Note: the PDK is modified. The flow below ran on ASAP7 with modified .lib files, in which the cells' delays, pin capacitances and power were randomly rescaled. The results are therefore not those of the original ASAP7. The other PDK files (.lef, .gds, wire RC) are unchanged.

===== src/rtl/sr_flag_arbiter.sv =====
// Round-robin arbitrated bank of SR flags: one valid/ready write per cycle,
// applied as set/clear/hold to a single indexed flag.
module sr_flag_arbiter #(
  parameter  int NREQ  = 4,
  parameter  int NFLAG = 8,
  localparam int IW    = $clog2(NFLAG),
  localparam int GW    = $clog2(NREQ)
) (
  input  logic                 clk,
  input  logic                 rst_n,
  input  logic [NREQ-1:0]      req_valid,
  input  logic [2*NREQ-1:0]    req_op,
  input  logic [IW*NREQ-1:0]   req_idx,
  output logic [NREQ-1:0]      req_ready,
  output logic [NFLAG-1:0]     flags,
  output logic                 grant_vld,
  output logic [GW-1:0]        grant_id,
  output logic [7:0]           contention_cnt
);

  logic [GW-1:0]   ptr;
  logic [NREQ-1:0] gnt;
  logic [GW-1:0]   gid;
  logic            found;
  logic            xfer;
  logic            multi;
  logic [1:0]      op_g;
  logic [IW-1:0]   idx_g;

  // Scan from ptr upward; the first valid requester met has highest priority.
  always_comb begin
    int unsigned j;
    j     = 0;
    gnt   = '0;
    gid   = '0;
    found = 1'b0;
    for (int unsigned k = 0; k < NREQ; k++) begin
      j = (32'(ptr) + k) % NREQ;
      if (!found && req_valid[j]) begin
        found  = 1'b1;
        gnt[j] = 1'b1;
        gid    = GW'(j);
      end
    end
  end

  assign req_ready = rst_n ? gnt : '0;
  assign xfer      = |req_ready;
  assign multi     = $countones(req_valid) >= 2;
  assign op_g      = req_op[2*int'(gid) +: 2];
  assign idx_g     = req_idx[IW*int'(gid) +: IW];

  always_ff @(posedge clk) begin
    if (!rst_n) begin
      flags          <= '0;
      ptr            <= '0;
      grant_vld      <= 1'b0;
      grant_id       <= '0;
      contention_cnt <= '0;
    end else begin
      grant_vld <= xfer;
      if (xfer) begin
        grant_id <= gid;
        ptr      <= (int'(gid) == NREQ - 1) ? '0 : gid + 1'b1;
        // Out-of-range indices are acknowledged but leave every flag untouched.
        if (int'(idx_g) < NFLAG) begin
          case (op_g)
            2'b10:   flags[idx_g] <= 1'b1;
            2'b01:   flags[idx_g] <= 1'b0;
            default: ;
          endcase
        end
      end
      if (multi && contention_cnt != 8'hFF)
        contention_cnt <= contention_cnt + 8'd1;
    end
  end

endmodule


===== config.mk =====
export PLATFORM = asap7
export DESIGN_NAME = sr_flag_arbiter
export DESIGN_NICKNAME = d
export VERILOG_FILES = /design/src/rtl/sr_flag_arbiter.sv
export SDC_FILE = /design/constraint.sdc
export NUM_CORES = 1
export LEC_CHECK = 0
export ABC_AREA = 1
export BUFFER_PORTS_ARGS = -buffer_cell BUFx2_ASAP7_75t_R
export CAP_MARGIN = 30
export CORE_ASPECT_RATIO = 1.1
export CORE_UTILIZATION = 56
export CORNER = WC
export DETAILED_ROUTE_END_ITERATION = 7
export GPL_TIMING_DRIVEN = 0
export HOLD_SLACK_MARGIN = 12.0
export PLACE_DENSITY = 0.94
export RECOVER_POWER = 50
export SLEW_MARGIN = 10
export SYNTH_ARGS = -nofsm -noshare
export SYNTH_HDL_FRONTEND = slang
export SYNTH_SLANG_ARGS = --single-unit
export TNS_END_PERCENT = 50
export WC_NLDM_LIB_FILES = /design/modified/asap7sc7p5t_AO_RVT_SS_nldm_211120.lib /design/modified/asap7sc7p5t_INVBUF_RVT_SS_nldm_220122.lib /design/modified/asap7sc7p5t_OA_RVT_SS_nldm_211120.lib /design/modified/asap7sc7p5t_SIMPLE_RVT_SS_nldm_211120.lib /design/modified/asap7sc7p5t_SEQ_RVT_SS_nldm_220123.lib

===== constraint.sdc =====
# times in ps, capacitances in fF
create_clock -name clk -period 1260 [get_ports clk]
set_input_delay 126 -clock clk [delete_from_list [all_inputs] [get_ports clk]]
set_output_delay 126 -clock clk [all_outputs]
set_load 5 [all_outputs]

===== asap7_excerpts/config.mk =====
# Some lines of asap7/config.mk
# A value set with ?= is a default, which the design's own settings replace.
export DONT_USE_CELLS          = *x1p*_ASAP7* *xp*_ASAP7*
export DONT_USE_CELLS          += SDF* ICG*
export IO_PLACER_H             ?= M4
export IO_PLACER_V             ?= M5
export PLACE_DENSITY ?= 0.60
export MIN_ROUTING_LAYER       ?= M2
export MIN_CLK_ROUTING_LAYER   ?= M4
export MAX_ROUTING_LAYER       ?= M7

===== asap7_excerpts/tech.lef =====
# Some lines of asap7/lef/asap7_tech_1x_201209.lef
LAYER M1
  TYPE ROUTING ;
  DIRECTION VERTICAL ;
  PITCH 0.036 ;
  WIDTH 0.018 ;
END M1
LAYER M2
  TYPE ROUTING ;
  DIRECTION HORIZONTAL ;
  WIDTH 0.018 ;
  PITCH 0.045 0.036 ;
END M2
LAYER M3
  TYPE ROUTING ;
  DIRECTION VERTICAL ;
  PITCH 0.036 ;
  WIDTH 0.018 ;
END M3
LAYER M4
  TYPE ROUTING ;
  DIRECTION HORIZONTAL ;
  PITCH 0.048 ;
  WIDTH 0.024 ;
END M4
LAYER M5
  TYPE ROUTING ;
  DIRECTION VERTICAL ;
  PITCH 0.048 ;
  WIDTH 0.024 ;
END M5
LAYER M6
  TYPE ROUTING ;
  DIRECTION HORIZONTAL ;
  PITCH 0.064 ;
  WIDTH 0.032 ;
END M6
LAYER M7
  TYPE ROUTING ;
  DIRECTION VERTICAL ;
  PITCH 0.064 ;
  WIDTH 0.032 ;
  TYPE ROUTING ;
  DIRECTION VERTICAL ;
END M7
# Some lines of asap7/lef/asap7sc7p5t_28_R_1x_220121a.lef
SITE asap7sc7p5t
  CLASS CORE ;
  SIZE 0.054 BY 0.270 ;
END asap7sc7p5t

===== asap7_excerpts/setRC.tcl =====
# Some lines of asap7/setRC.tcl
# kohm/um and fF/um, for estimates until the routed wires are extracted.
set_layer_rc -layer M2 -resistance 4.62311E-02 -capacitance 1.84542E-01
set_layer_rc -layer M3 -resistance 3.63251E-02 -capacitance 1.53955E-01
set_layer_rc -layer M4 -resistance 2.03083E-02 -capacitance 1.89434E-01
set_layer_rc -layer M5 -resistance 1.93005E-02 -capacitance 1.71593E-01
set_layer_rc -layer M6 -resistance 1.18619E-02 -capacitance 1.76146E-01
set_layer_rc -layer M7 -resistance 1.25311E-02 -capacitance 1.47030E-01
set_wire_rc -signal -resistance 3.23151E-02 -capacitance 1.73323E-01
set_wire_rc -clock -resistance 5.13971E-02 -capacitance 1.44549E-01

===== asap7_excerpts/modified/cells.lib =====
/* modified .lib (not the original values) */
/* Excerpt of the modified library that the flow read. It holds, for a selection of cell families,
   the type with the most instances after synthesis of run 1. It also covers part of the worst setup
   path after layout of run 1. Delay tables are given for some arcs of that path, cut to the rows
   and columns near its slews and loads. The other tables are samples, cut to their first index
   points. All files have the units and conditions of the first. Other cells, attributes and tables
   are omitted. */
/* /design/modified/asap7sc7p5t_AO_RVT_SS_nldm_211120.lib (modified) */
library (asap7sc7p5t_AO_RVT_SS_nldm_211120) {
  delay_model : table_lookup;
  capacitive_load_unit (1,ff);
  leakage_power_unit : "1pW";
  time_unit : "1ps";
  voltage_unit : "1V";
  input_threshold_pct_fall : 50;
  input_threshold_pct_rise : 50;
  nom_voltage : 0.63;
  output_threshold_pct_fall : 50;
  output_threshold_pct_rise : 50;
  slew_lower_threshold_pct_fall : 10;
  slew_lower_threshold_pct_rise : 10;
  slew_upper_threshold_pct_fall : 90;
  slew_upper_threshold_pct_rise : 90;
  lu_table_template (delay_template_7x7_x1) {
    variable_1 : input_net_transition;
    variable_2 : total_output_net_capacitance;
  }
  cell (AOI21x1_ASAP7_75t_R) {
    area : 0.11664;
    leakage_power () {
      value : 2875.94;
    }
    pin (Y) {
      direction : output;
      function : "(!A1 * !B) + (!A2 * !B)";
      timing () {
        related_pin : "A1";
        timing_sense : negative_unate;
        timing_type : combinational;
        cell_rise (delay_template_7x7_x1) {
          index_1 ("5, 10");
          index_2 ("0.36, 0.72");
          values ( \
            "13.9716, 16.8231", \
            "15.3507, 18.223" \
          );
        }
      }
    }
    pin (A1) {
      direction : input;
      capacitance : 1.08092;
    }
    pin (A2) {
      direction : input;
      capacitance : 0.92962;
    }
    pin (B) {
      direction : input;
      capacitance : 1.11967;
    }
  }
}
/* /design/modified/asap7sc7p5t_INVBUF_RVT_SS_nldm_220122.lib (modified) */
library (asap7sc7p5t_INVBUF_RVT_SS_nldm_211120) {
  lu_table_template (delay_template_7x7_x1) {
    variable_1 : input_net_transition;
    variable_2 : total_output_net_capacitance;
  }
  power_lut_template (power_template_7x7_x1) {
    variable_1 : input_transition_time;
    variable_2 : total_output_net_capacitance;
  }
  cell (BUFx2_ASAP7_75t_R) {
    area : 0.0729;
    leakage_power () {
      value : 1923.62;
    }
    pin (Y) {
      direction : output;
      function : "A";
    }
    pin (A) {
      direction : input;
      capacitance : 0.511565;
    }
  }
  cell (BUFx6f_ASAP7_75t_R) {
    area : 0.1458;
    pin (Y) {
      direction : output;
      function : "A";
      timing () {
        related_pin : "A";
        timing_sense : positive_unate;
        timing_type : combinational;
        cell_fall (delay_template_7x7_x1) {
          index_1 ("20, 40");
          index_2 ("5.76, 11.52");
          values ( \
            "42.1722, 49.5679", \
            "51.216, 58.573" \
          );
        }
      }
    }
    pin (A) {
      direction : input;
      capacitance : 1.13043;
    }
  }
  cell (INVx1_ASAP7_75t_R) {
    area : 0.04374;
    leakage_power () {
      value : 947.592;
    }
    pin (Y) {
      direction : output;
      function : "!A";
      internal_power () {
        related_pin : "A";
        rise_power (power_template_7x7_x1) {
          index_1 ("5, 10");
          index_2 ("0.72, 1.44, 2.88");
          values ( \
            "0.169705, 0.172325, 0.174187", \
            "0.164854, 0.168588, 0.170783" \
          );
        }
      }
    }
    pin (A) {
      direction : input;
      capacitance : 0.607704;
    }
  }
  cell (INVx2_ASAP7_75t_R) {
    area : 0.05832;
    pin (Y) {
      direction : output;
      function : "!A";
      timing () {
        related_pin : "A";
        timing_sense : negative_unate;
        timing_type : combinational;
        cell_fall (delay_template_7x7_x1) {
          index_1 ("20, 40, 80, 160");
          index_2 ("2.88, 5.76, 11.52");
          values ( \
            "19.4832, 27.621, 43.7697", \
            "26.4858, 36.5517, 52.8138", \
            "36.2278, 50.2355, 70.5767", \
            "49.0541, 68.7476, 97.612" \
          );
        }
      }
    }
    pin (A) {
      direction : input;
      capacitance : 1.16483;
    }
  }
}
/* /design/modified/asap7sc7p5t_OA_RVT_SS_nldm_211120.lib (modified) */
library (asap7sc7p5t_OA_RVT_SS_nldm_211120) {
  lu_table_template (delay_template_7x7_x1) {
    variable_1 : input_net_transition;
    variable_2 : total_output_net_capacitance;
  }
  cell (OA21x2_ASAP7_75t_R) {
    area : 0.10206;
    leakage_power () {
      value : 2919.95;
    }
    pin (Y) {
      direction : output;
      function : "(A1 * B) + (A2 * B)";
      timing () {
        related_pin : "A1";
        timing_sense : positive_unate;
        timing_type : combinational;
        cell_rise (delay_template_7x7_x1) {
          index_1 ("5, 10, 20");
          index_2 ("1.44, 2.88");
          values ( \
            "44.692, 53.2793", \
            "46.958, 55.5571", \
            "52.0674, 60.6255" \
          );
        }
      }
    }
    pin (A1) {
      direction : input;
      capacitance : 0.615606;
    }
    pin (A2) {
      direction : input;
      capacitance : 0.651509;
    }
    pin (B) {
      direction : input;
      capacitance : 0.63793;
    }
  }
}
/* /design/modified/asap7sc7p5t_SIMPLE_RVT_SS_nldm_211120.lib (modified) */
library (asap7sc7p5t_SIMPLE_RVT_SS_nldm_211120) {
  lu_table_template (delay_template_7x7_x1) {
    variable_1 : input_net_transition;
    variable_2 : total_output_net_capacitance;
  }
  power_lut_template (power_template_7x7_x1) {
    variable_1 : input_transition_time;
    variable_2 : total_output_net_capacitance;
  }
  cell (AND3x1_ASAP7_75t_R) {
    area : 0.08748;
    leakage_power () {
      value : 1477.64;
    }
    pin (Y) {
      direction : output;
      function : "(A * B * C)";
      timing () {
        related_pin : "A";
        timing_sense : positive_unate;
        timing_type : combinational;
        cell_rise (delay_template_7x7_x1) {
          index_1 ("5, 10, 20");
          index_2 ("0.72, 1.44, 2.88");
          values ( \
            "36.2466, 42.8403, 54.2796", \
            "37.6148, 44.1697, 55.6416", \
            "40.751, 47.3252, 58.789" \
          );
        }
      }
    }
    pin (A) {
      direction : input;
      capacitance : 0.779109;
    }
    pin (B) {
      direction : input;
      capacitance : 0.725809;
    }
    pin (C) {
      direction : input;
      capacitance : 0.724687;
    }
  }
  cell (NAND2x1_ASAP7_75t_R) {
    area : 0.08748;
    leakage_power () {
      value : 1621.64;
    }
    pin (Y) {
      direction : output;
      function : "(!A) + (!B)";
      internal_power () {
        related_pin : "B";
        rise_power (power_template_7x7_x1) {
          index_1 ("5, 10");
          index_2 ("0.72, 1.44, 2.88");
          values ( \
            "0.171866, 0.177241, 0.181152", \
            "0.164807, 0.171538, 0.1762" \
          );
        }
      }
    }
    pin (A) {
      direction : input;
      capacitance : 0.943397;
    }
    pin (B) {
      direction : input;
      capacitance : 0.942933;
    }
  }
  cell (NAND2x2_ASAP7_75t_R) {
    area : 0.1458;
    pin (Y) {
      direction : output;
      function : "(!A) + (!B)";
      timing () {
        related_pin : "A";
        timing_sense : negative_unate;
        timing_type : combinational;
        cell_rise (delay_template_7x7_x1) {
          index_1 ("80, 160");
          index_2 ("5.76, 11.52");
          values ( \
            "59.498, 80.0138", \
            "80.9367, 108.929" \
          );
        }
      }
      timing () {
        related_pin : "B";
        timing_sense : negative_unate;
        timing_type : combinational;
        cell_fall (delay_template_7x7_x1) {
          index_1 ("40, 80");
          index_2 ("2.88, 5.76");
          values ( \
            "24.2333, 32.5881", \
            "31.5858, 43.0154" \
          );
        }
      }
    }
    pin (A) {
      direction : input;
      capacitance : 1.82704;
    }
    pin (B) {
      direction : input;
      capacitance : 1.94917;
    }
  }
  cell (NOR2x1_ASAP7_75t_R) {
    area : 0.08748;
    leakage_power () {
      value : 2042.32;
    }
    pin (Y) {
      direction : output;
      function : "(!A * !B)";
      timing () {
        related_pin : "B";
        timing_sense : negative_unate;
        timing_type : combinational;
        cell_fall (delay_template_7x7_x1) {
          index_1 ("20, 40, 80");
          index_2 ("0.72, 1.44");
          values ( \
            "18.242, 22.7516", \
            "24.3053, 30.446", \
            "32.9148, 41.5604" \
          );
        }
      }
    }
    pin (A) {
      direction : input;
      capacitance : 1.25987;
    }
    pin (B) {
      direction : input;
      capacitance : 1.28058;
    }
  }
  cell (OR3x1_ASAP7_75t_R) {
    area : 0.08748;
    leakage_power () {
      value : 2091.03;
    }
    pin (Y) {
      direction : output;
      function : "(A) + (B) + (C)";
      timing () {
        related_pin : "A";
        timing_sense : positive_unate;
        timing_type : combinational;
        cell_rise (delay_template_7x7_x1) {
          index_1 ("5, 10");
          index_2 ("0.72, 1.44");
          values ( \
            "23.2935, 29.1945", \
            "25.4052, 31.3352" \
          );
        }
      }
    }
    pin (A) {
      direction : input;
      capacitance : 0.543687;
    }
    pin (B) {
      direction : input;
      capacitance : 0.505794;
    }
    pin (C) {
      direction : input;
      capacitance : 0.50631;
    }
  }
}
/* /design/modified/asap7sc7p5t_SEQ_RVT_SS_nldm_220123.lib (modified) */
library (asap7sc7p5t_SEQ_RVT_SS_nldm_220123) {
  lu_table_template (delay_template_7x7) {
    variable_1 : input_net_transition;
    variable_2 : total_output_net_capacitance;
  }
  power_lut_template (passive_power_template_7x1) {
    variable_1 : input_transition_time;
  }
  cell (DFFHQNx1_ASAP7_75t_R) {
    area : 0.2916;
    leakage_power () {
      value : 3179.72;
    }
    pin (QN) {
      direction : output;
      function : "IQN";
      timing () {
        related_pin : "CLK";
        timing_sense : non_unate;
        timing_type : rising_edge;
        cell_rise (delay_template_7x7) {
          index_1 ("80, 160, 320");
          index_2 ("1.44, 2.88");
          values ( \
            "100.161, 112.803", \
            "115.012, 127.653", \
            "135.752, 148.413" \
          );
        }
      }
    }
    pin (CLK) {
      direction : input;
      capacitance : 0.620827;
      internal_power () {
        when : "(!D * !QN)";
        fall_power (passive_power_template_7x1) {
          index_1 ("5, 10");
          values ( \
            "0.622797, 0.619895" \
          );
        }
      }
    }
    pin (D) {
      direction : input;
      capacitance : 0.729369;
    }
    ff (IQN,IQNN) {
      clocked_on : "CLK";
      next_state : "!D";
    }
  }
}

Results with the modified .lib:
==> The excerpt's cells in the synthesized netlist of run 1 <==
{ "synth_cell_usage": {"columns": ["cell", "n", "total_area_um2"], "rows": [
  ["NAND2x1", 89, 7.786],
  ["INVx1", 50, 2.187],
  ["DFFHQNx1", 21, 6.124],
  ["AOI21x1", 17, 1.983],
  ["NAND2x2", 12, 1.750],
  ["AND3x1", 8, 0.700],
  ["NOR2x1", 7, 0.612],
  ["BUFx2", 4, 0.292],
  ["OA21x2", 3, 0.306],
  ["OR3x1", 3, 0.262],
  ["INVx2", 3, 0.175],
  ["BUFx6f", 2, 0.292],
  ["other types (14)", 70, 10.177],
  ["total", 289, 32.645]
]} }

==> Cell delays on the worst setup path of the routed design of run 1 <==
Extracted parasitics: loads include the wires, and delays are computed at the effective capacitance, not at the whole load.
{ "layout_launch": {"path_type": "reg2out", "launch_clock_arrival_ps": 101.6} }
{ "layout_arcs": {"columns": ["cell", "pins", "edges", "wire_delay_in_ps", "input_transition_ps", "output_load_fF", "cell_delay_ps", "out_arrival_ps"], "rows": [
  ["DFFHQNx1", "CLK to QN", "rise to rise", 0.0, 95.1, 2.73, 114.2, 215.8],
  ["INVx2", "A to Y", "rise to fall", 0.3, 57.9, 3.15, 31.8, 247.8],
  ["BUFx6f", "A to Y", "fall to fall", 0.3, 34.6, 10.31, 54.1, 302.3],
  ["NAND2x1", "B to Y", "fall to rise", 0.7, 34.2, 2.01, 33.0, 336.0],
  ["NAND2x2", "B to Y", "rise to fall", 0.2, 44.3, 4.67, 30.2, 366.3],
  ["NAND2x1", "A to Y", "fall to rise", 0.5, 36.8, 1.00, 29.7, 396.5],
  ["NAND2x1", "B to Y", "rise to fall", 0.1, 31.3, 2.19, 25.4, 422.0],
  ["NAND3x1", "A to Y", "fall to rise", 0.3, 31.2, 3.21, 42.3, 464.6],
  ["NAND2x1", "B to Y", "rise to fall", 0.5, 69.5, 7.28, 63.2, 528.3],
  ["NAND2x2", "A to Y", "fall to rise", 0.5, 87.6, 9.63, 75.3, 604.2],
  ["INVx2", "A to Y", "rise to fall", 1.1, 98.7, 4.73, 48.9, 654.1],
  ["NAND2x1", "B to Y", "fall to rise", 0.2, 57.3, 2.33, 43.0, 697.4],
  ["NOR2x1", "B to Y", "rise to fall", 0.2, 57.7, 1.38, 34.7, 732.3],
  ["BUFx2", "A to Y", "fall to fall", 0.1, 44.6, 5.20, 68.2, 800.7]
]} }
{ "layout_capture": {"arrival_ps": 801.2, "t_required_ps": 1134.0, "path_slack_ps": 332.8} }

Results with the modified .lib:
==> results of run 1 <==
[stage by stage]
step	instances	setup WS, ps
2_1_floorplan	289	431.3
3_3_place_gp	395	362.0
3_5_place_dp	395	351.1
4_1_cts	399	331.2
5_1_grt	399	296.0
6_report	399	332.8
[synthesized netlist by cell type, types with 3 or more instances]
cell type / n
AND3x1_ASAP7_75t_R: 8
DFFHQNx1_ASAP7_75t_R: 21
AO21x1_ASAP7_75t_R: 6
NOR2x1_ASAP7_75t_R: 7
OA21x2_ASAP7_75t_R: 3
OR3x1_ASAP7_75t_R: 3
NAND2x2_ASAP7_75t_R: 12
INVx1_ASAP7_75t_R: 50
AOI21x1_ASAP7_75t_R: 17
NAND3x1_ASAP7_75t_R: 47
INVx2_ASAP7_75t_R: 3
NAND2x1_ASAP7_75t_R: 89
BUFx2_ASAP7_75t_R: 4
[metal layers]
layer | up-vias | global-route usage [%]
M7 | - | 0
M6 | 0 | 0
M5 | 0 | 2.688
M4 | 26 | 1.229
M3 | 95 | 15.57
M2 | 1204 | 15.25
M1 | 1007 | -
[worst max-delay path by stage]
stage                    to  slack (ps)  cells after the start
2_1_floorplan      flags[6]         431                     18
3_3_place_gp       flags[6]         362                     17
3_5_place_dp       flags[6]         351                     17
4_1_cts        req_ready[1]         331                     13
5_1_grt        req_ready[1]         296                     13
6_report       req_ready[1]         333                     13
[worst max-delay path, cell delays in order (launching register included)]
cell and delay, ps:
DFFHQNx1_ASAP7_75t_R 114, INVx2_ASAP7_75t_R 32, BUFx6f_ASAP7_75t_R 54, NAND2x1_ASAP7_75t_R 33
NAND2x2_ASAP7_75t_R 30, NAND2x1_ASAP7_75t_R 30, NAND2x1_ASAP7_75t_R 25, NAND3x1_ASAP7_75t_R 42
NAND2x1_ASAP7_75t_R 63, NAND2x2_ASAP7_75t_R 75, INVx2_ASAP7_75t_R 49, NAND2x1_ASAP7_75t_R 43
NOR2x1_ASAP7_75t_R 35, BUFx2_ASAP7_75t_R 68
[kinds of logic (layout without fill, tap and decap cells)]
logic type             count (synthesis)  count (layout)
AOI/OAI and AO/OA                     33              33
buffers and inverters                 64             116
and+or+nand+nor                      171             171
DFF                                   21              21
[state kept, by name, indices dropped and copies added (netlist names)]
signal and cells:
contention_cnt 8, flags 8, grant_id 2, ptr 2, grant_vld 1
[report_power, final]
part	internal, mW	switching (mW)	leakage (nW)
clock	0.00424	0.00601	4.31
combinational	0.0607	0.0943	434
sequential	0.0300	0.00131	55.8
total	0.0949	0.102	494
[layout make-up]
type / count / area, sq um
clock buffers: 3 / 0.2187
inverters: 54 / 2.449
repair buffers: 48 / 3.499
flip-flops and latches: 21 / 6.124
clock inverters: 1 / 0.07290
plain buffers: 10 / 1.166
fillers: 295 / 18.53
well taps: 58 / 1.691
multi-input cells: 204 / 22.91
==> run metrics, run 1 <==
xor and xnor fraction of the mapped netlist area=0%; number of violations of the max-capacitance limit=0; register-to-register setup slack=344 ps; Routed Antenna Nets=0; Crit Path Category=reg2out; initial drt markers=34; maximum clock path buffer count=2; worst hold path cell count=1; layout-stage area growth over the synthesis result=16.79%; minimum clock period after layout=927.2 ps; number of buffers added on ports=48; sequential cell area fraction in the yosys report=18.76%; worst hold slack across all endpoints=98.52 ps; proportion of register bits with asynchronous set or reset after synthesis=0%; via count of the first global-routing pass=2308; row count=29; detailed-route via count=about 2300; Placer Congestion=0.5511; Routed WL per cell=about 1.3 um; largest family of logic cells by synthesized area=simple AND/OR/NAND/NOR gates; die area=slightly above 90 sq um; first-pass GRT wire length=916 um; Warnings, synthesis=1; instance area at placement=between 30 and 40 sq um; detailed-router iteration count before antenna repair=2; number of hold violations in the final report=0; Hold Startpoint=contention_cnt[7]; total clock buffers created by CTS=3; library cell with the largest summed area after synthesis=NAND2x1_ASAP7_75t_R; transition time of the tightest slew-check pin=between 150 and 200 ps; final setup violating endpoints=0; Hold Crit Endpoint=contention_cnt[7]; area fraction in compound gates after synthesis=around 11%; clock latency reported for the late side of the worst-skew pair=around 100 ps; proportion of netlist area held by the largest area contributor=between 20% and 30%; adder-cell share of the synthesized area=0%; post-synthesis simple-gate area fraction=58.73%; CTS resizes=0; endpoint of the worst-slack reg-to-reg timing path=flags[6]; Cell variety after synth=26; result of the run=complete, no violations; post-layout util=67.29%; commonest cells after routing, fill and taps aside=NAND2x1_ASAP7_75t_R, BUFx2_ASAP7_75t_R, INVx1_ASAP7_75t_R, NAND3x1_ASAP7_75t_R, DFFHQNx1_ASAP7_75t_R; via count normalized by instance count=5.845; Cells after Synth=slightly below 300; largest net degree at the start of global routing=13; M4 Routed Length=approximately 35 um; core area=56.66 sq um; synth top area cells=NAND2x1_ASAP7_75t_R, NAND3x1_ASAP7_75t_R, DFFHQNx1_ASAP7_75t_R; predominant post-synthesis flop cell=DFFHQNx1_ASAP7_75t_R; WL final=526 um; final global-route overflow total=0; critical path required time=about 1100 ps; Residual DRC=0; initial core utilization=about 58%; maximum frequency from static timing analysis=~1.1 GHz; Layout Skew=roughly 12 ps; routed wl M3=264 um; Top Layer Used=M5; max-slew violations=0; CP Capture Type=primary output; aggregate negative setup slack=0 ps; aggregate global-route resource usage=7.227%; crit-path max FO=10; synthesized netlist net count=between 300 and 400; antenna cells=0; routed length on M2=between 200 and 250 um; startpoint of the lowest-slack register-to-register path=ptr[0]; commonest non-fill, non-tap cell in the layout=NAND2x1_ASAP7_75t_R; count of cells along the worst register-to-register path=18; CTS tree=built; Rel. slew slack=approximately 48%; arrival time at the worst endpoint=roughly 800 ps; #FFs+latches synth=21; H-tree Lvls=1; post-layout net count=around 370; horizontal die dimension=~9.3 um; count of boundary I/O pins=49; fraction of layout cells with a size suffix above 1=between 20% and 30%; post-detail-place hpwl=approximately 460 um; part of the cycle the worst path needs=between 70% and 80%; clock transition at the registers of the reported paths=95 ps; critical path launch point type=flip-flop; chip height=~10 um; startpoint of the most critical setup path=ptr[0]; total clock sinks=21; post-layout instance area=around 38 sq um; leakage component of the power=about 500 nW; power per standard cell area=about 5200 mW/mm^2; Post-CTS Hold Buffers=0; library cell used as clock root buffer=BUFx2_ASAP7_75t_R; Post-Synthesis Mean Instance Area=~0.11 sq um; total standard cell area after synthesis=32.65 sq um; setup bufs post-CTS=0; Hold WC Path Type=reg2reg; total power=around 0.20 mW; worst vdd ir=approximately 1800 uV; RSZ-0062 raised after global routing=no
Note: power is estimated with default switching activity, not from simulation.
==> inputs of run 2 (changes only) <==
CORE_UTILIZATION = 51   (was 56)
PLACE_DENSITY = 0.9   (was 0.94)
clock period = 800 ps   (was 1260 ps; I/O delays follow)
Results with the modified .lib:
==> run 2 against run 1 <==
The flow now finishes with violations (setup timing); sequential cell count unchanged; critical endpoint is now flags[6]; clock power grew 58%; clock skew fell by 0.38 ps; largest power group unchanged; count of clock-buffer cells in the layout unchanged; critical path type is now reg2reg; cell area grew 9.8%; wire length rose by 22%; sequential power grew 58%; worst hold slack lost 29 ps.
==> run metrics, run 2 (same netlist as run 1, synthesis figures left out) <==
via count of the first global-routing pass=roughly 2500; startpoint of the most critical setup path=ptr[0]; commonest non-fill, non-tap cell in the layout=NAND2x1_ASAP7_75t_R; largest net degree at the start of global routing=13; minimum clock period after layout=808.9 ps; post-detail-place hpwl=about 470 um; startpoint of the lowest-slack register-to-register path=ptr[0]; register-to-register setup slack=-9 ps; total clock sinks=21; CTS tree=built; power per standard cell area=around 9000 mW/mm^2; first-pass GRT wire length=~1100 um; horizontal die dimension=between 9 and 10 um; largest registers ranked by flip-flop count=contention_cnt (8), flags (8); post-layout util=between 60 and 70%; initial core utilization=between 50% and 60%; clock latency reported for the late side of the worst-skew pair=a little over 100 ps; leakage component of the power=roughly 580 nW; layout-stage area growth over the synthesis result=28.18%; chip height=around 10 um; aggregate negative setup slack=-43.12 ps; endpoint of the worst-slack reg-to-reg timing path=flags[6]; max-slew violations=0; Layout Skew=approximately 11 ps; antenna cells=0; WL final=between 600 and 700 um; maximum clock path buffer count=2; Rel. slew slack=roughly 58%; final setup violating endpoints=8; arrival time at the worst endpoint=888 ps; CP Capture Type=flip-flop; initial drt markers=24; core area=61.24 sq um; number of hold violations in the final report=0; Hold WC Path Type=in2reg; critical path required time=just under 900 ps; number of violations of the max-capacitance limit=0; failing checks=setup timing; via count normalized by instance count=between 5 and 6; total clock buffers created by CTS=3; transition time of the tightest slew-check pin=135.5 ps; Routed Antenna Nets=0; post-layout net count=between 300 and 400; Crit Path Category=reg2reg; post-layout instance area=41.84 sq um; fraction of layout cells with a size suffix above 1=36.16%; number of buffers added on ports=48; Placer Congestion=roughly 0.54; count of cells along the worst register-to-register path=20; Final Worst Setup Slack=-8.899 ps; RSZ-0062 raised after global routing=yes; instance area at placement=between 30 and 40 sq um; Routed WL per cell=1.506 um; library cell used as clock root buffer=BUFx2_ASAP7_75t_R; detailed-router iteration count before antenna repair=3; result of the run=finished, violations left; commonest cells after routing, fill and taps aside=NAND2x1_ASAP7_75t_R, BUFx2_ASAP7_75t_R, NAND3x1_ASAP7_75t_R, INVx1_ASAP7_75t_R, NAND2x2_ASAP7_75t_R; count of boundary I/O pins=49; die area=approximately 100 sq um; detailed-route via count=approximately 2500; Post-CTS Hold Buffers=0; H-tree Lvls=1; crit path to=flags[6]; row count=30; aggregate global-route resource usage=roughly 8.0%; final global-route overflow total=0; clock transition at the registers of the reported paths=roughly 96 ps; Residual DRC=0; worst vdd ir=roughly 3300 uV; part of the cycle the worst path needs=101.1%; critical path launch point type=flip-flop; crit-path max FO=10; post-placement worst setup slack=-81.16 ps; Hold Startpoint=rst_n; maximum frequency from static timing analysis=1.236 GHz
-- run 2: cell types whose count changed in the layout (fill, tap and decap cells not counted), moves of 3 or more --
| cell | delta |
|---|---|
| BUFx2_ASAP7_75t_R | +12 |
| BUFx6f_ASAP7_75t_R | +9 |
| INVx1_ASAP7_75t_R | -8 |
| INVx2_ASAP7_75t_R | +5 |
| INVx3_ASAP7_75t_R | +3 |
| NAND2x1_ASAP7_75t_R | -13 |
| NAND2x2_ASAP7_75t_R | +13 |
-- run 2: worst min-delay path by stage --
stage | to | depth (start not counted)
after detailed placement | contention_cnt[7] | 1
after global routing | grant_id[0] | 4
after CTS | grant_id[0] | 4
after global placement | contention_cnt[7] | 1
final | grant_id[0] | 4
after floorplan | contention_cnt[7] | 1
-- run 2: worst max-delay path: stages, from the launching register on --
cell	delay, ps
DFFHQNx1_ASAP7_75t_R	120
INVx2_ASAP7_75t_R	39
BUFx3_ASAP7_75t_R	52
NAND2x2_ASAP7_75t_R	22
NAND2x2_ASAP7_75t_R	23
NAND2x1_ASAP7_75t_R	28
NAND2x1_ASAP7_75t_R	24
NAND3x1_ASAP7_75t_R	49
INVx1_ASAP7_75t_R	32
AOI21x1_ASAP7_75t_R	34
NAND2x2_ASAP7_75t_R	31
BUFx6f_ASAP7_75t_R	51
BUFx6f_ASAP7_75t_R	41
NAND3x1_ASAP7_75t_R	26
NAND2x1_ASAP7_75t_R	20
NAND2x1_ASAP7_75t_R	25
AOI21x1_ASAP7_75t_R	36
BUFx12f_ASAP7_75t_R	56
NAND2x1_ASAP7_75t_R	28
NAND2x1_ASAP7_75t_R	19
AOI21x1_ASAP7_75t_R	22
-- run 2: timing repair --
action / 4_1_cts / 5_1_grt
pin swaps: 17 / 3
cloned: 1 / 1
resized for setup: 34 / 16
setup buffers: 19 / 3
endpoints found under the setup margin: 11 / 11
-- run 2: cell type report --
cell class / instances / area, sq um
Multi-Input combinational cell: 204 / 23.78
Fill cell: 295 / 19.39
Sequential cell: 21 / 6.124
Timing Repair Buffer: 72 / 5.803
Inverter: 54 / 2.610
Tap cell: 60 / 1.750
Buffer: 10 / 1.487
Clock buffer: 3 / 0.2187
Clock inverter: 1 / 0.07290
-- run 2: report_power, final --
group          leakage (nW)  internal (mW)  switching (mW)
clock network          4.31        0.00668         0.00963
logic                   519          0.149           0.169
registers              55.8         0.0473         0.00228
total                   580          0.203           0.180
-- run 2: metal layers --
metal,wire (um),up-vias,GRT usage (%)
M3,341,107,17.42
M7,0,-,0
M6,0,0,0
M4,42,29,1.605
M1,-,1055,-
M2,224,1313,16.13
M5,32,0,3.211
-- run 2: per-stage QoR --
stage               total power [mW]  hold WS (ps)  cells
finish                        0.3841         69.48    425
global route                  0.3954         71.54    425
CTS                           0.3659         67.22    421
detailed placement            0.2992         102.2    397
global placement              0.2947         99.43    397
floorplan                     0.2693         95.03    289
==> inputs of run 3 (changes only) <==
GPL_TIMING_DRIVEN = 1   (was 0)
Results with the modified .lib:
==> run 3 against run 2 <==
The flow now finishes without violations; cell area is 0.10% lower; total power decreased by 0.44%; sequential share of layout area rose by 0.050 points; fmax is 1.2% higher; first-iteration DRC count is 46% higher; worst hold slack got worse by 24 ps; die area stayed put; sequential power rose by 3%; cell count decreased by 1.4%; critical endpoint is now flags[2]; largest power group unchanged.
==> run metrics, run 3 (same netlist as run 1, synthesis figures left out) <==
Residual DRC=0; Rel. slew slack=between 40% and 50%; result of the run=complete, no violations; CTS tree=built; aggregate global-route resource usage=under 10%; final global-route overflow total=0; family with the most delay on the worst path=buffers and inverters; die area=around 100 sq um; Routed WL per cell=1.580 um; WL final=662 um; antenna cells=0; Hold WC Path Type=in2reg; detailed-router iteration count before antenna repair=4; arrival time at the worst endpoint=around 880 ps; final setup violating endpoints=0; number of violations of the max-capacitance limit=0; CP Capture Type=flip-flop; critical path launch point type=flip-flop; Comb power frac=between 80% and 90%; Post-CTS Hold Buffers=0; initial drt markers=35; Sw Share=roughly half; detailed-route via count=approximately 2600; H-tree Lvls=1; max-slew violations=0; CP peak stage delay=123 ps; number of hold violations in the final report=0; via count normalized by instance count=a little over 6; M4 Routed Length=between 60 and 70 um; library cell used as clock root buffer=BUFx2_ASAP7_75t_R; routed wl M3=roughly 350 um; cell internal power dissipation=about 0.19 mW; number of buffers and inverters on the critical path=6; number of buffers added on ports=48; commonest non-fill, non-tap cell in the layout=NAND2x1_ASAP7_75t_R; worst vdd ir=approximately 3700 uV; leakage component of the power=around 570 nW; row count=30; post-layout net count=a little under 400; Final Worst Setup Slack=~0.57 ps; Layout Skew=between 8 and 9 ps; total clock sinks=21; relative contribution of the clock network to total power=4.4%; crit-path max FO=8; RSZ-0062 raised after global routing=yes; maximum frequency from static timing analysis=between 1 and 1.5 GHz; total clock buffers created by CTS=3; layout-stage area growth over the synthesis result=28.05%; Placer Congestion=roughly 0.53; power spent charging and discharging nets=0.1881 mW; total power=~0.38 mW; clock latency reported for the late side of the worst-skew pair=~100 ps; commonest cells after routing, fill and taps aside=NAND2x1_ASAP7_75t_R, BUFx2_ASAP7_75t_R, INVx1_ASAP7_75t_R, NAND3x1_ASAP7_75t_R, NAND2x2_ASAP7_75t_R; count of non-filler cells in the finished layout=419; Placed Instances=400; chip height=approximately 10 um; first-pass GRT wire length=roughly 970 um; count of boundary I/O pins=49; horizontal die dimension=just under 10 um; most frequent cell on the critical path=NAND2x2_ASAP7_75t_R; Routed Antenna Nets=0; initial core utilization=between 50% and 60%; clock transition at the registers of the reported paths=around 95 ps; instance area at placement=approximately 38 sq um; fraction of layout cells with a size suffix above 1=36.49%; core area=just over 60 sq um; Critical Path, Cell by Cell=INVx3, BUFx6f, NAND2x2, AOI21x1, NOR2x1, BUFx3, AOI21x1, NAND2x2, NAND2x2, BUFx6f, NAND2x2, NAND3x1, NAND2x2, BUFx6f, NAND3x2, INVx2, NAND2x1, NAND2x1, AOI21x1; post-detail-place hpwl=462.7 um; post-layout instance area=~42 sq um; Crit Path Category=reg2reg; post-placement worst setup slack=-19.09 ps; transition time of the tightest slew-check pin=between 150 and 200 ps; critical path required time=881 ps; CP max stage cell=DFFHQNx1_ASAP7_75t_R; largest net degree at the start of global routing=17; maximum clock path buffer count=2; minimum clock period after layout=799.4 ps; via count of the first global-routing pass=2400; share of total power in sequential cells=between 10% and 20%; aggregate negative setup slack=0 ps; power per standard cell area=approximately 9100 mW/mm^2; part of the cycle the worst path needs=between 90 and 100%; routed length on M2=roughly 230 um; largest registers ranked by flip-flop count=contention_cnt (8), flags (8)
-- run 3: cell count changes in the layout (fill, tap and decap cells not counted), sizes merged --
cell | previous run | this run
BUF | 85 | 79
-- run 3: final timing paths --
check	slack (ps)	cells after the start	from	endpoint
max	0.6	19	ptr[0]	flags[2]
min	45	2	rst_n	contention_cnt[3]
max reg2reg	0.6	19	ptr[0]	flags[2]
min reg2reg	96	1	contention_cnt[7]	contention_cnt[7]
-- run 3: what timing repair did --
item / 4_1_cts / 5_1_grt
setup endpoints to repair: 10 / 11
pin swaps: 5 / 24
gates resized for setup: 11 / 34
cloned: 2 / 1
setup buffers: 7 / 5
-- run 3: layout make-up --
type	count	area [sq um]
Sequential cell	21	6.138
Clock inverter	1	0.07290
Fill cell	310	19.44
Tap cell	60	1.750
Clock buffer	3	0.2187
Multi-Input combinational cell	204	24.32
Inverter	54	2.639
Timing Repair Buffer	76	6.663
-- run 3: per-layer routing --
metal  global-route usage, %  vias to the layer above  share of wire, %
M5                     1.960                        0               2.6
M1                         -                     1038                 -
M3                     15.51                      154                53
M2                     15.57                     1362                35
M7                         0                        -                 0
M6                         0                        0                 0
M4                     1.774                       31               9.2
-- run 3: through the flow --
step / utilization [%] / hold slack (ps)
finish: 68.26 / 45.45
global route: 68.26 / 44.00
CTS: 64.57 / 39.26
detailed placement: 62.45 / 98.77
global placement: 62.45 / 99.57
floorplan: - / 95.03
-- run 3: power groups by stage --
| stage | logic (mW) | registers (mW) | clock network, mW |
|---|---|---|---|
| after floorplan | 0.219 | 0.0505 | 0 |
| after global placement | 0.253 | 0.0519 | 0 |
| after detailed placement | 0.256 | 0.0519 | 0 |
| after CTS | 0.272 | 0.0507 | 0.0164 |
| after global routing | 0.325 | 0.0513 | 0.0171 |
| final | 0.315 | 0.0509 | 0.0167 |
